$ cat src/rtl/pulse_tx_pacer_if.sv
// Handshake bundle between an event source and the pulse transmitter pacer.
// The master side raises requests and flush; the slave side returns pulses and status.
interface pulse_tx_pacer_if #(
  parameter int unsigned CNT_W = 4
);
  logic             req_in;
  logic             flush;
  logic             pulse_out;
  logic [CNT_W-1:0] pending;
  logic             busy;
  logic             overflow;

  modport master (
    output req_in, flush,
    input  pulse_out, pending, busy, overflow
  );

  modport slave (
    input  req_in, flush,
    output pulse_out, pending, busy, overflow
  );
endinterface

$ cat src/rtl/pulse_tx_pacer.sv
// Source-domain pulse pacer: queues one-cycle events and replays them as
// single-cycle pulses separated by at least GAP_CYCLES low cycles.
module pulse_tx_pacer #(
  parameter int unsigned GAP_CYCLES = 4,
  parameter int unsigned CNT_W      = 4
) (
  input  logic             clka,
  input  logic             resetb_a,
  pulse_tx_pacer_if.slave  io
);

  localparam int unsigned GCW = (GAP_CYCLES > 1) ? $clog2(GAP_CYCLES) : 1;
  localparam logic [CNT_W-1:0] MAX_PEND = '1;

  typedef enum logic [1:0] {
    IDLE  = 2'd0,
    PULSE = 2'd1,
    GAP   = 2'd2
  } state_t;

  state_t           state_q, state_d;
  logic [GCW-1:0]   gap_cnt_q, gap_cnt_d;
  logic [CNT_W-1:0] pending_q, pending_d;
  logic             overflow_q, overflow_d;
  logic             issue;

  always_ff @(posedge clka or negedge resetb_a) begin
    if (!resetb_a) begin
      state_q    <= IDLE;
      gap_cnt_q  <= '0;
      pending_q  <= '0;
      overflow_q <= 1'b0;
    end else begin
      state_q    <= state_d;
      gap_cnt_q  <= gap_cnt_d;
      pending_q  <= pending_d;
      overflow_q <= overflow_d;
    end
  end

  always_comb begin
    state_d    = state_q;
    gap_cnt_d  = gap_cnt_q;
    pending_d  = pending_q;
    overflow_d = overflow_q;

    // A flush cycle never launches a new pulse; the backlog it clears is gone.
    issue = !io.flush && (pending_q != '0) &&
            ((state_q == IDLE) || ((state_q == GAP) && (gap_cnt_q == '0)));

    unique case (state_q)
      IDLE: begin
        if (issue) state_d = PULSE;
      end
      PULSE: begin
        state_d   = GAP;
        gap_cnt_d = GCW'(GAP_CYCLES - 1);
      end
      GAP: begin
        if (gap_cnt_q != '0) begin
          gap_cnt_d = gap_cnt_q - GCW'(1);
        end else begin
          state_d = issue ? PULSE : IDLE;
        end
      end
      default: state_d = IDLE;
    endcase

    if (io.flush) begin
      pending_d  = '0;
      overflow_d = 1'b0;
    end else if (io.req_in && !issue) begin
      if (pending_q == MAX_PEND) overflow_d = 1'b1;
      else                       pending_d  = pending_q + CNT_W'(1);
    end else if (!io.req_in && issue) begin
      pending_d = pending_q - CNT_W'(1);
    end
  end

  assign io.pulse_out = (state_q == PULSE);
  assign io.pending   = pending_q;
  assign io.busy      = (state_q != IDLE) || (pending_q != '0);
  assign io.overflow  = overflow_q;

endmodule

$ cat src/flat_wrapper.sv
// flat-port wrapper written by rule: the top's interface ports become plain ports
module pulse_tx_pacer_flat 
#(
  parameter int unsigned GAP_CYCLES = 4,
  parameter int unsigned CNT_W      = 4
)
  (clka, resetb_a, io_req_in, io_flush, io_pulse_out, io_pending, io_busy, io_overflow);
  pulse_tx_pacer_if #(.CNT_W(CNT_W)) io_i ();
  input  logic clka;
  input  logic resetb_a;
  input wire logic [$bits(io_i.req_in)-1:0] io_req_in;
  input wire logic [$bits(io_i.flush)-1:0] io_flush;
  output wire logic [$bits(io_i.pulse_out)-1:0] io_pulse_out;
  output wire logic [$bits(io_i.pending)-1:0] io_pending;
  output wire logic [$bits(io_i.busy)-1:0] io_busy;
  output wire logic [$bits(io_i.overflow)-1:0] io_overflow;
  assign io_i.req_in = io_req_in;
  assign io_i.flush = io_flush;
  assign io_pulse_out = io_i.pulse_out;
  assign io_pending = io_i.pending;
  assign io_busy = io_i.busy;
  assign io_overflow = io_i.overflow;
  pulse_tx_pacer #(.GAP_CYCLES(GAP_CYCLES), .CNT_W(CNT_W)) u_core (.clka(clka), .resetb_a(resetb_a), .io(io_i));
endmodule
$ cat config.mk
export PLATFORM = asap7
export DESIGN_NAME = pulse_tx_pacer_flat
export DESIGN_NICKNAME = d
export VERILOG_FILES = /design/src/rtl/pulse_tx_pacer_if.sv /design/src/rtl/pulse_tx_pacer.sv /design/src/flat_wrapper.sv
export SDC_FILE = /design/constraint.sdc
export NUM_CORES = 1
export LEC_CHECK = 0
export BUFFER_PORTS_ARGS = -buffer_cell BUFx4_ASAP7_75t_R
export CAP_MARGIN = 10
export CORE_MARGIN = 1.5
export CORE_UTILIZATION = 40
export CORNER = TC
export DETAILED_ROUTE_END_ITERATION = 10
export PLACE_DENSITY = 0.61
export SLEW_MARGIN = 30
export SYNTH_ARGS = -nofsm -noshare
export SYNTH_HDL_FRONTEND = slang
export SYNTH_SLANG_ARGS = --single-unit
$ cat constraint.sdc
# times in ps, capacitances in fF
create_clock -name clka -period 404 [get_ports clka]
set_input_delay 40.4 -clock clka [delete_from_list [all_inputs] [get_ports clka]]
set_output_delay 40.4 -clock clka [all_outputs]
set_load 10 [all_outputs]
==> results of run 1 <==
==> synth_stat cells, types with 2 or more instances <==
cell	n	share of area, %
INVx1	16	8.1
DFFASRHQNx1	9	40
AO21x1	6	6.1
OR3x1	5	5.1
AND3x1	4	4.1
NAND2x1	3	3.1
NOR2x1	3	3.1
AND2x2	2	2.0
AOI21x1	2	2.7
AOI22x1	2	3.4
BUFx2	2	1.7
OA211x2	2	2.7
OR4x1	2	2.4
==> worst max-delay path by stage <==
stage                                     startpoint                          endpoint  slack [ps]
floorplan           u_core.io.pending[2]$_DFFE_PN0P_  u_core.io.pending[2]$_DFFE_PN0P_         101
global placement    u_core.io.pending[3]$_DFFE_PN0P_  u_core.io.pending[2]$_DFFE_PN0P_          93
detailed placement  u_core.io.pending[2]$_DFFE_PN0P_  u_core.io.pending[2]$_DFFE_PN0P_          91
CTS                 u_core.io.pending[2]$_DFFE_PN0P_  u_core.io.pending[2]$_DFFE_PN0P_          88
global route           u_core.state_q[0]$_DFFE_PN0P_  u_core.io.pending[2]$_DFFE_PN0P_          78
finish              u_core.io.pending[2]$_DFFE_PN0P_  u_core.io.pending[2]$_DFFE_PN0P_          88
==> cell families after synthesis <==
kind of cell / count (synthesis) / synth area share, %
fa+ha+maj: 1 / 2.37
buf+inv: 18 / 9.83
xor+xnor: 1 / 2.03
other cells: 1 / 0.508
compound gates: 14 / 18.1
simple gates: 24 / 27.5
flops: 9 / 39.7
==> final cells by class <==
cell class	count	area [um2]
flip-flops and latches	9	3.41
fillers	113	8.70
repair buffers	11	1.09
multi-input cells	40	4.30
tie cells	9	0.394
well taps	32	0.933
inverters	16	0.700
clock buffers	4	0.292
==> metal layers <==
| metal | global-route usage [%] | routed length [um] |
|---|---|---|
| M2 | 7.87 | 62 |
| M4 | 1.62 | 20 |
| M7 | 0 | 0 |
| M6 | 0 | 0 |
| M5 | 1.36 | 4 |
| M3 | 6.55 | 72 |
==> worst max-delay path, cell delays in order, from the launching register on <==
cell	delay, ps
DFFASRHQNx1	81
AND4x2	36
OR4x2	57
NAND2x1	25
FAx1	22
INVx1	19
AO21x1	23
AO21x1	19
AO21x1	17
==> report_power, final <==
part           total [mW]  internal [mW]  leakage [nW]  switching (mW)
registers          0.0577         0.0398          1.44          0.0179
clock network      0.0196         0.0100         0.273         0.00960
logic               0.138         0.0558          5.20          0.0825
total               0.216          0.106          6.91           0.110
==> what timing repair did <==
item / CTS / global route
endpoints found under the hold margin: 9 / 0
setup buffers: 0 / 0
hold buffers: 1 / 0
==> flip-flops by register name, summed over array words and instances (netlist names) <==
signal              flops
u_core.io.pending       4
u_core.gap_cnt_q        2
u_core.state_q          2
u_core.io.overflow      1
==> layout by cell type, fill, tap and decap left out, drive strengths merged, types with 2 or more instances in the layout <==
master | netlist | routed
INV | 16 | 16
BUF | 2 | 15
DFFASRHQN | 9 | 9
TIEHI | 1 | 9
AO21 | 6 | 6
OR3 | 5 | 5
AND3 | 4 | 4
NAND2 | 3 | 3
NOR2 | 3 | 3
OR4 | 3 | 3
AND2 | 2 | 2
AOI21 | 2 | 2
AOI22 | 2 | 2
OA211 | 2 | 2
==> qor.yml, run 1 <==
setup_tns_ps: 0
gp_congestion: 0.510
die_w_um: 7.64
worstSkewPairLatency_ps: 39
dp_cells: 116
hold_violations: 0
syn_avg_cell_area_um2: 0.127
cp.arrival_ps: 341
ctsResizeCount: 0
fin_ws_ps: 88.0
synth.distinct_cells: 23
layout.core_utilization_pct: 56.1
skew_ps: 3.09
fin_crit_sh_pct: 78.2
async_flop_share_pct: 100
finalPower_mw: 0.216
dp_hpwl_um: 126
crit_required_ps: 429
wl_um: 160
grt_setup_unrepaired: "false"
critical_path_class: "reg2reg"
nNetsFinal: 95
clock.fmax_ghz: 3.16
cts_tree: "done"
vias: 696
post-place-ws_ps: 90.9
rows: 16
overflow: 0
grt_pass1_wl_um: 269
setup_viol: 0
timing.rr.start: "u_core.io.pending[2]$_DFFE_PN0P_"
worstPathMaxFanout: 6
hp-class: "in2async"
rrSetupSlack_ps: 88
reg2regPathDepth: 8
final_cells: 121
netlist_instances: 68
grt_usage_pct: 3.55
drive_above_1_share_pct: 24.7
clk_pin_slew_worst_paths_ps: 20
cap_violations: 0
synth_area_um2: 8.60
drt_first_pass_iters: 2
core-area_um2: 19.8
finalMaxSlewViolations: 0
ioPinCount: 11
ys_seq_elements: 9
drc_errors: 0
cts_buffers: 3
tightest_slew_ps: 58.9
synthToLayoutAreaGrowth_pct: 29.3
irDropWorstVdd_v: 0.00734
post-route-cell-area_um2: 11.1
slew_headroom_pct: 81.6
numPortBuffers: 10
synthFlopType: "DFFASRHQNx1"
final.min_clock_period_ps: 316
dieHeight_um: 7.64
yosysSeqAreaShare_pct: 39.7
numClockSinks: 9
fin_hold_ws_ps: 12.6
clockBufferDepth: 2
grt_max_degree: 10
start_util_pct: 43.4
die_area_um2: 58.3
antenna_left: 0
via_per_inst: 5.75
start_kind: "register"
crit_path_end_kind: "register"
ys_warn_count: 1
dpl_cell_area_um2: 10.8
wl_per_cell_um: 1.32
power.density_mw_per_mm2: 19400
grt_pass1_vias: 625
p_leak_nw: 6.91
diodes: 0
drt_iter0_markers: 13
clock-root-buffer: "BUFx2"
status: "finished, final reports clean"
r2r-end: "u_core.io.pending[2]$_DFFE_PN0P_"
cts_htree_levels: 1
(Power assumes the default switching activity.)
==> run 2: changes to the inputs <==
clock period = 312 ps   (was 404 ps; I/O delays follow)
==> qor.yml, run 2 (synthesized netlist as in run 1, its figures left out) <==
cap_violations: 0  # unchanged
cpLargestDelayFamily: "compound AO/OA/AOI/OAI gates"
crit_path_end_kind: "register"
ioPinCount: 11  # unchanged
clock.fmax_ghz: 3.45  # +9.1%
setup_viol: 0  # unchanged
crit_path_frequent_cell: "AO21x1"
ctsResizeCount: 0  # unchanged
dp_cells: 122  # +5.2%
slew_headroom_pct: 82.1  # +0.48 points
p_leak_nw: 7.78  # +13%
largest_reg_flops: 4  # unchanged
crit_path_max_incr_delay_ps: 73  # -8 ps
clk_pin_slew_worst_paths_ps: 20  # about the same
cp.arrival_ps: 313  # -28 ps
irDropWorstVdd_v: 0.00892  # +21%
cts_setup_buffers: 0  # unchanged
skew_ps: 2.85  # -0.239 ps
drc_errors: 0  # unchanged
grt_max_degree: 10  # unchanged
rows: 16  # unchanged
vias: 665  # -4.5%
hp-class: "in2async"
post-place-ws_ps: 24.7  # -66.1 ps
final.min_clock_period_ps: 290  # -26.5 ps
cts_htree_levels: 1  # unchanged
timing.rr.start: "u_core.gap_cnt_q[1]$_DFFE_PN0P_"
final_cells: 127  # +5.0%
crit_required_ps: 335  # -94 ps
cts_tree: "done"
clock-root-buffer: "BUFx2"
numClockSinks: 9  # unchanged
worst-path-buf-inv: 1  # unchanged
drt_first_pass_iters: 2  # unchanged
layout_commonest_cell: "INVx1"
worstSkewPairLatency_ps: 39  # about the same
tightest_slew_ps: 57.3  # -1.52 ps
grt_setup_unrepaired: "false"
drt_iter0_markers: 32  # +19
antenna_left: 0  # unchanged
gp_congestion: 0.493  # -3.2%
hold_violations: 0  # unchanged
start_kind: "register"
cpMaxStageDelayCell: "DFFASRHQNx1"
worstPathMaxFanout: 4  # -2
m4_length_um: 10  # -50%
crit_chain: "AOI21x1, OR4x2, NAND2x1, FAx1, INVx1, AO21x1, AO21x1, AO21x1"
power.density_mw_per_mm2: 25200  # +30%
finalMaxSlewViolations: 0  # unchanged
crit_path_start: "u_core.gap_cnt_q[1]$_DFFE_PN0P_"
grt_pass1_wl_um: 264  # -1.9%
fin_ws_ps: 22.4  # -65.5 ps
die_w_um: 7.64  # unchanged
wl_per_cell_um: 1.20  # -8.9%
numPortBuffers: 10  # unchanged
dieHeight_um: 7.64  # unchanged
layout_common_cells: "16 x INVx1, 10 x BUFx4, 9 x DFFASRHQNx1, 9 x TIEHIx1"
dp_hpwl_um: 126  # -0.40%
fin_crit_sh_pct: 92.8  # +15 points
grt_pass1_vias: 620  # -0.80%
synthToLayoutAreaGrowth_pct: 35.4
drive_above_1_share_pct: 29.5  # +4.8 points
diodes: 0  # unchanged
status: "finished, final reports clean"
wl_um: 153  # -4.4%
setup_tns_ps: 0  # unchanged
wl_m3_um: 67  # -6.9%
cts_buffers: 3  # unchanged
rrSetupSlack_ps: 22  # -66 ps
clockBufferDepth: 2  # unchanged
nNetsFinal: 101  # +6.3%
critical_path_class: "reg2reg"
grt_usage_pct: 3.49  # -0.061 points
core-area_um2: 19.8  # unchanged
die_area_um2: 58.3  # unchanged
overflow: 0  # unchanged
start_util_pct: 43.4  # unchanged
via_per_inst: 5.24  # -9.0%
routedLengthm2_um: 69  # +11%
-- run 2: path summary, 6_finish.rpt --
kind                                                    end  cells past startpoint
setup / recovery           u_core.io.pending[2]$_DFFE_PN0P_                      8
hold / removal             u_core.io.pending[3]$_DFFE_PN0P_                      2
setup reg to reg           u_core.io.pending[2]$_DFFE_PN0P_                      8
hold reg to reg              u_core.io.overflow$_DFFE_PN0P_                      1
max in group asynchronous   u_core.gap_cnt_q[1]$_DFFE_PN0P_                      2
min in group clka            u_core.io.overflow$_DFFE_PN0P_                      2
-- run 2: through the flow --
step	power, mW	hold WS [ps]	utilization [%]	cell area [um2]
CTS	0.296	3.89	58.8	11.6
detailed placement	0.270	34.4	56.9	11.3
finish	0.294	3.05	58.8	11.6
global placement	0.270	34.3	56.9	11.3
global route	0.305	2.74	58.8	11.6
floorplan	0.221	10.0	-	8.95
-- run 2: what timing repair did --
item | in CTS | in global routing
hold endpoints to repair | 9 | 0
endpoints found under the setup margin | 0 | 0
hold buffers | 1 | 0
-- run 2: layer usage --
metal	vias to the layer above	GRT usage, %	share of wire [%]
M7	-	0	0
M6	0	0	0
M5	0	1.65	3.9
M4	9	1.34	6.5
M3	31	6.18	44
M2	358	7.99	45
M1	267	-	-
-- run 2: where the power goes --
part / switching [mW] / internal (mW)
Clock: 0.0126 / 0.0130
Sequential: 0.0129 / 0.0514
Combinational: 0.119 / 0.0849
Total: 0.145 / 0.149
-- run 2: final cells by class --
class                      instances  area [um2]
tie                                9       0.394
tap                               32       0.933
multi-input combinational         40        4.30
clock buffer                       4       0.292
sequential                         9        3.41
timing repair buffer              17        1.62
inverter                          16       0.700
fill                             122        8.18
==> run 3: changes to the inputs <==
CORE_AREA = 1.5 1.5 5.6 5.8   (was default)
CORE_MARGIN = default   (was 1.5)
CORE_UTILIZATION = default   (was 40)
DIE_AREA = 0 0 7.1 7.3   (was default)
HOLD_SLACK_MARGIN = 2.0   (was default)
PLACE_DENSITY = 0.76   (was 0.61)
==> qor.yml, run 3 (synthesized netlist as in run 1, its figures left out) <==
drt_first_pass_iters: 2  # unchanged
clock.fmax_ghz: 3.39  # -1.7%
power.density_mw_per_mm2: 25500  # +0.94%
m4_length_um: 17  # +70%
cts_tree: "done"
p_leak_nw: 7.78  # unchanged
start_kind: "register"
hold_violations: 0  # unchanged
layout.core_utilization_pct: 70.7  # +12 points
grt_usage_pct: 4.37  # +0.88 points
gp_congestion: 0.537  # +8.9%
hp-class: "in2async"
cp.arrival_ps: 317  # +5 ps
cts_buffers: 3  # unchanged
grt_pass1_vias: 650  # +4.8%
worstPathMaxFanout: 4  # unchanged
dieHeight_um: 7.30  # -4.4%
core-area_um2: 16.4  # -17%
fillers: 93  # -24%
tightest_slew_ps: 56.5  # -0.839 ps
fin_ws_ps: 17.4  # -5.03 ps
crit_path_start: "u_core.gap_cnt_q[1]$_DFFE_PN0P_"
crit_path_end_kind: "register"
crit_path_max_incr_delay_ps: 74  # about the same
dp_hpwl_um: 131  # +4.1%
setup_viol: 0  # unchanged
synthToLayoutAreaGrowth_pct: 34.7
overflow: 0  # unchanged
numClockSinks: 9  # unchanged
antenna_left: 0  # unchanged
ctsResizeCount: 0  # unchanged
skew_ps: 2.12  # -0.735 ps
layout_common_cells: "16 x INVx1, 10 x BUFx4, 9 x DFFASRHQNx1, 9 x TIEHIx1"
slew_headroom_pct: 82.3  # +0.26 points
routedLengthm2_um: 58  # -16%
drt_iter0_markers: 23  # -28%
post-place-ws_ps: 22.0  # -2.78 ps
rows: 15  # -1
wl_um: 161  # +5.2%
status: "finished, final reports clean"
die_area_um2: 51.8  # -11%
critical_path_class: "reg2reg"
crit_path_frequent_cell: "AO21x1"
finalMaxSlewViolations: 0  # unchanged
cap_violations: 0  # unchanged
grt_max_degree: 10  # unchanged
irDropWorstVdd_v: 0.00815  # -8.6%
clock-root-buffer: "BUFx2"
worstSkewPairLatency_ps: 39  # about the same
multi_input_area_um2: 4.30  # unchanged
crit_required_ps: 334  # about the same
timing.rr.start: "u_core.gap_cnt_q[1]$_DFFE_PN0P_"
layout_commonest_cell: "INVx1"
final.min_clock_period_ps: 295  # +5.03 ps
wl_per_cell_um: 1.29  # +6.9%
vias: 660  # -0.75%
fin_crit_sh_pct: 94.4  # +1.6 points
nNetsFinal: 101  # unchanged
cpMaxStageDelayCell: "DFFASRHQNx1"
crit_chain: "AOI21x1, OR4x2, NAND2x1, FAx1, INVx1, AO21x1, AO21x1, AO21x1"
diodes: 0  # unchanged
setup_tns_ps: 0  # unchanged
ioPinCount: 11  # unchanged
seqCellArea_um2: 3.41  # unchanged
largest_reg_flops: 4  # unchanged
drc_errors: 0  # unchanged
via_per_inst: 5.28  # +0.84%
grt_setup_unrepaired: "false"
drive_above_1_share_pct: 29.5  # unchanged
die_w_um: 7.10  # -7.0%
finalPower_mw: 0.295  # +0.43%
wl_m3_um: 73  # +9.0%
cts_htree_levels: 1  # unchanged
start_util_pct: 52.4  # +9.1 points
clockBufferDepth: 2  # unchanged
grt_pass1_wl_um: 273  # +3.4%
clk_pin_slew_worst_paths_ps: 18  # -2 ps
numPortBuffers: 10  # unchanged
[run 3: path summary, 6_finish.rpt]
check | to | slack [ps] | depth (start not counted)
setup reg to reg | u_core.io.pending[2]$_DFFE_PN0P_ | 17 | 8
setup / recovery | u_core.io.pending[2]$_DFFE_PN0P_ | 17 | 8
hold reg to reg | u_core.io.overflow$_DFFE_PN0P_ | 58 | 1
max in group asynchronous | u_core.gap_cnt_q[1]$_DFFE_PN0P_ | 292 | 2
hold / removal | u_core.state_q[1]$_DFFE_PN0P_ | 4 | 2
min in group clka | u_core.io.overflow$_DFFE_PN0P_ | 10 | 2
[run 3: critical path, delay by kind of cell (launching register included)]
| kind | cells | cell delay (ps) |
|---|---|---|
| compound gates | 4 | 88 |
| flops | 1 | 74 |
| simple gates | 2 | 73 |
| fa+ha+maj | 1 | 22 |
| buf+inv | 1 | 20 |
[run 3: power breakdown]
group / switching (mW) / internal (mW)
clock: 0.0121 / 0.0129
sequential: 0.0130 / 0.0515
combinational: 0.121 / 0.0849
total: 0.146 / 0.149
[run 3: stage by stage]
step / hold slack, ps / instances / area (um2)
2_1_floorplan: 10.0 / 76 / 8.95
3_3_place_gp: 34.0 / 120 / 11.2
3_5_place_dp: 34.1 / 120 / 11.2
4_1_cts: 4.12 / 125 / 11.6
5_1_grt: 2.03 / 125 / 11.6
6_report: 4.03 / 125 / 11.6
[run 3: repair_timing]
action | 4_1_cts | 5_1_grt
endpoints found under the hold margin | 9 | 0
hold buffers | 1 | 0
setup buffers | 0 | 0
endpoints found under the setup margin | 0 | 0
[run 3: per-layer routing]
layer,vias up,global-route usage [%],part of all wire [%]
M5,0,3.05,6.8
M6,0,0,0
M1,266,-,-
M2,351,8.16,36
M7,-,0,0
M4,9,2.51,11
M3,34,7.94,45
[run 3: final cells by class]
cell class | count | area share [%]
multi-input cells | 40 | 37.1
tie cells | 9 | 3.40
clock buffers | 4 | 2.52
repair buffers | 17 | 14.0
flip-flops and latches | 9 | 29.4
inverters | 16 | 6.04
well taps | 30 | 7.55
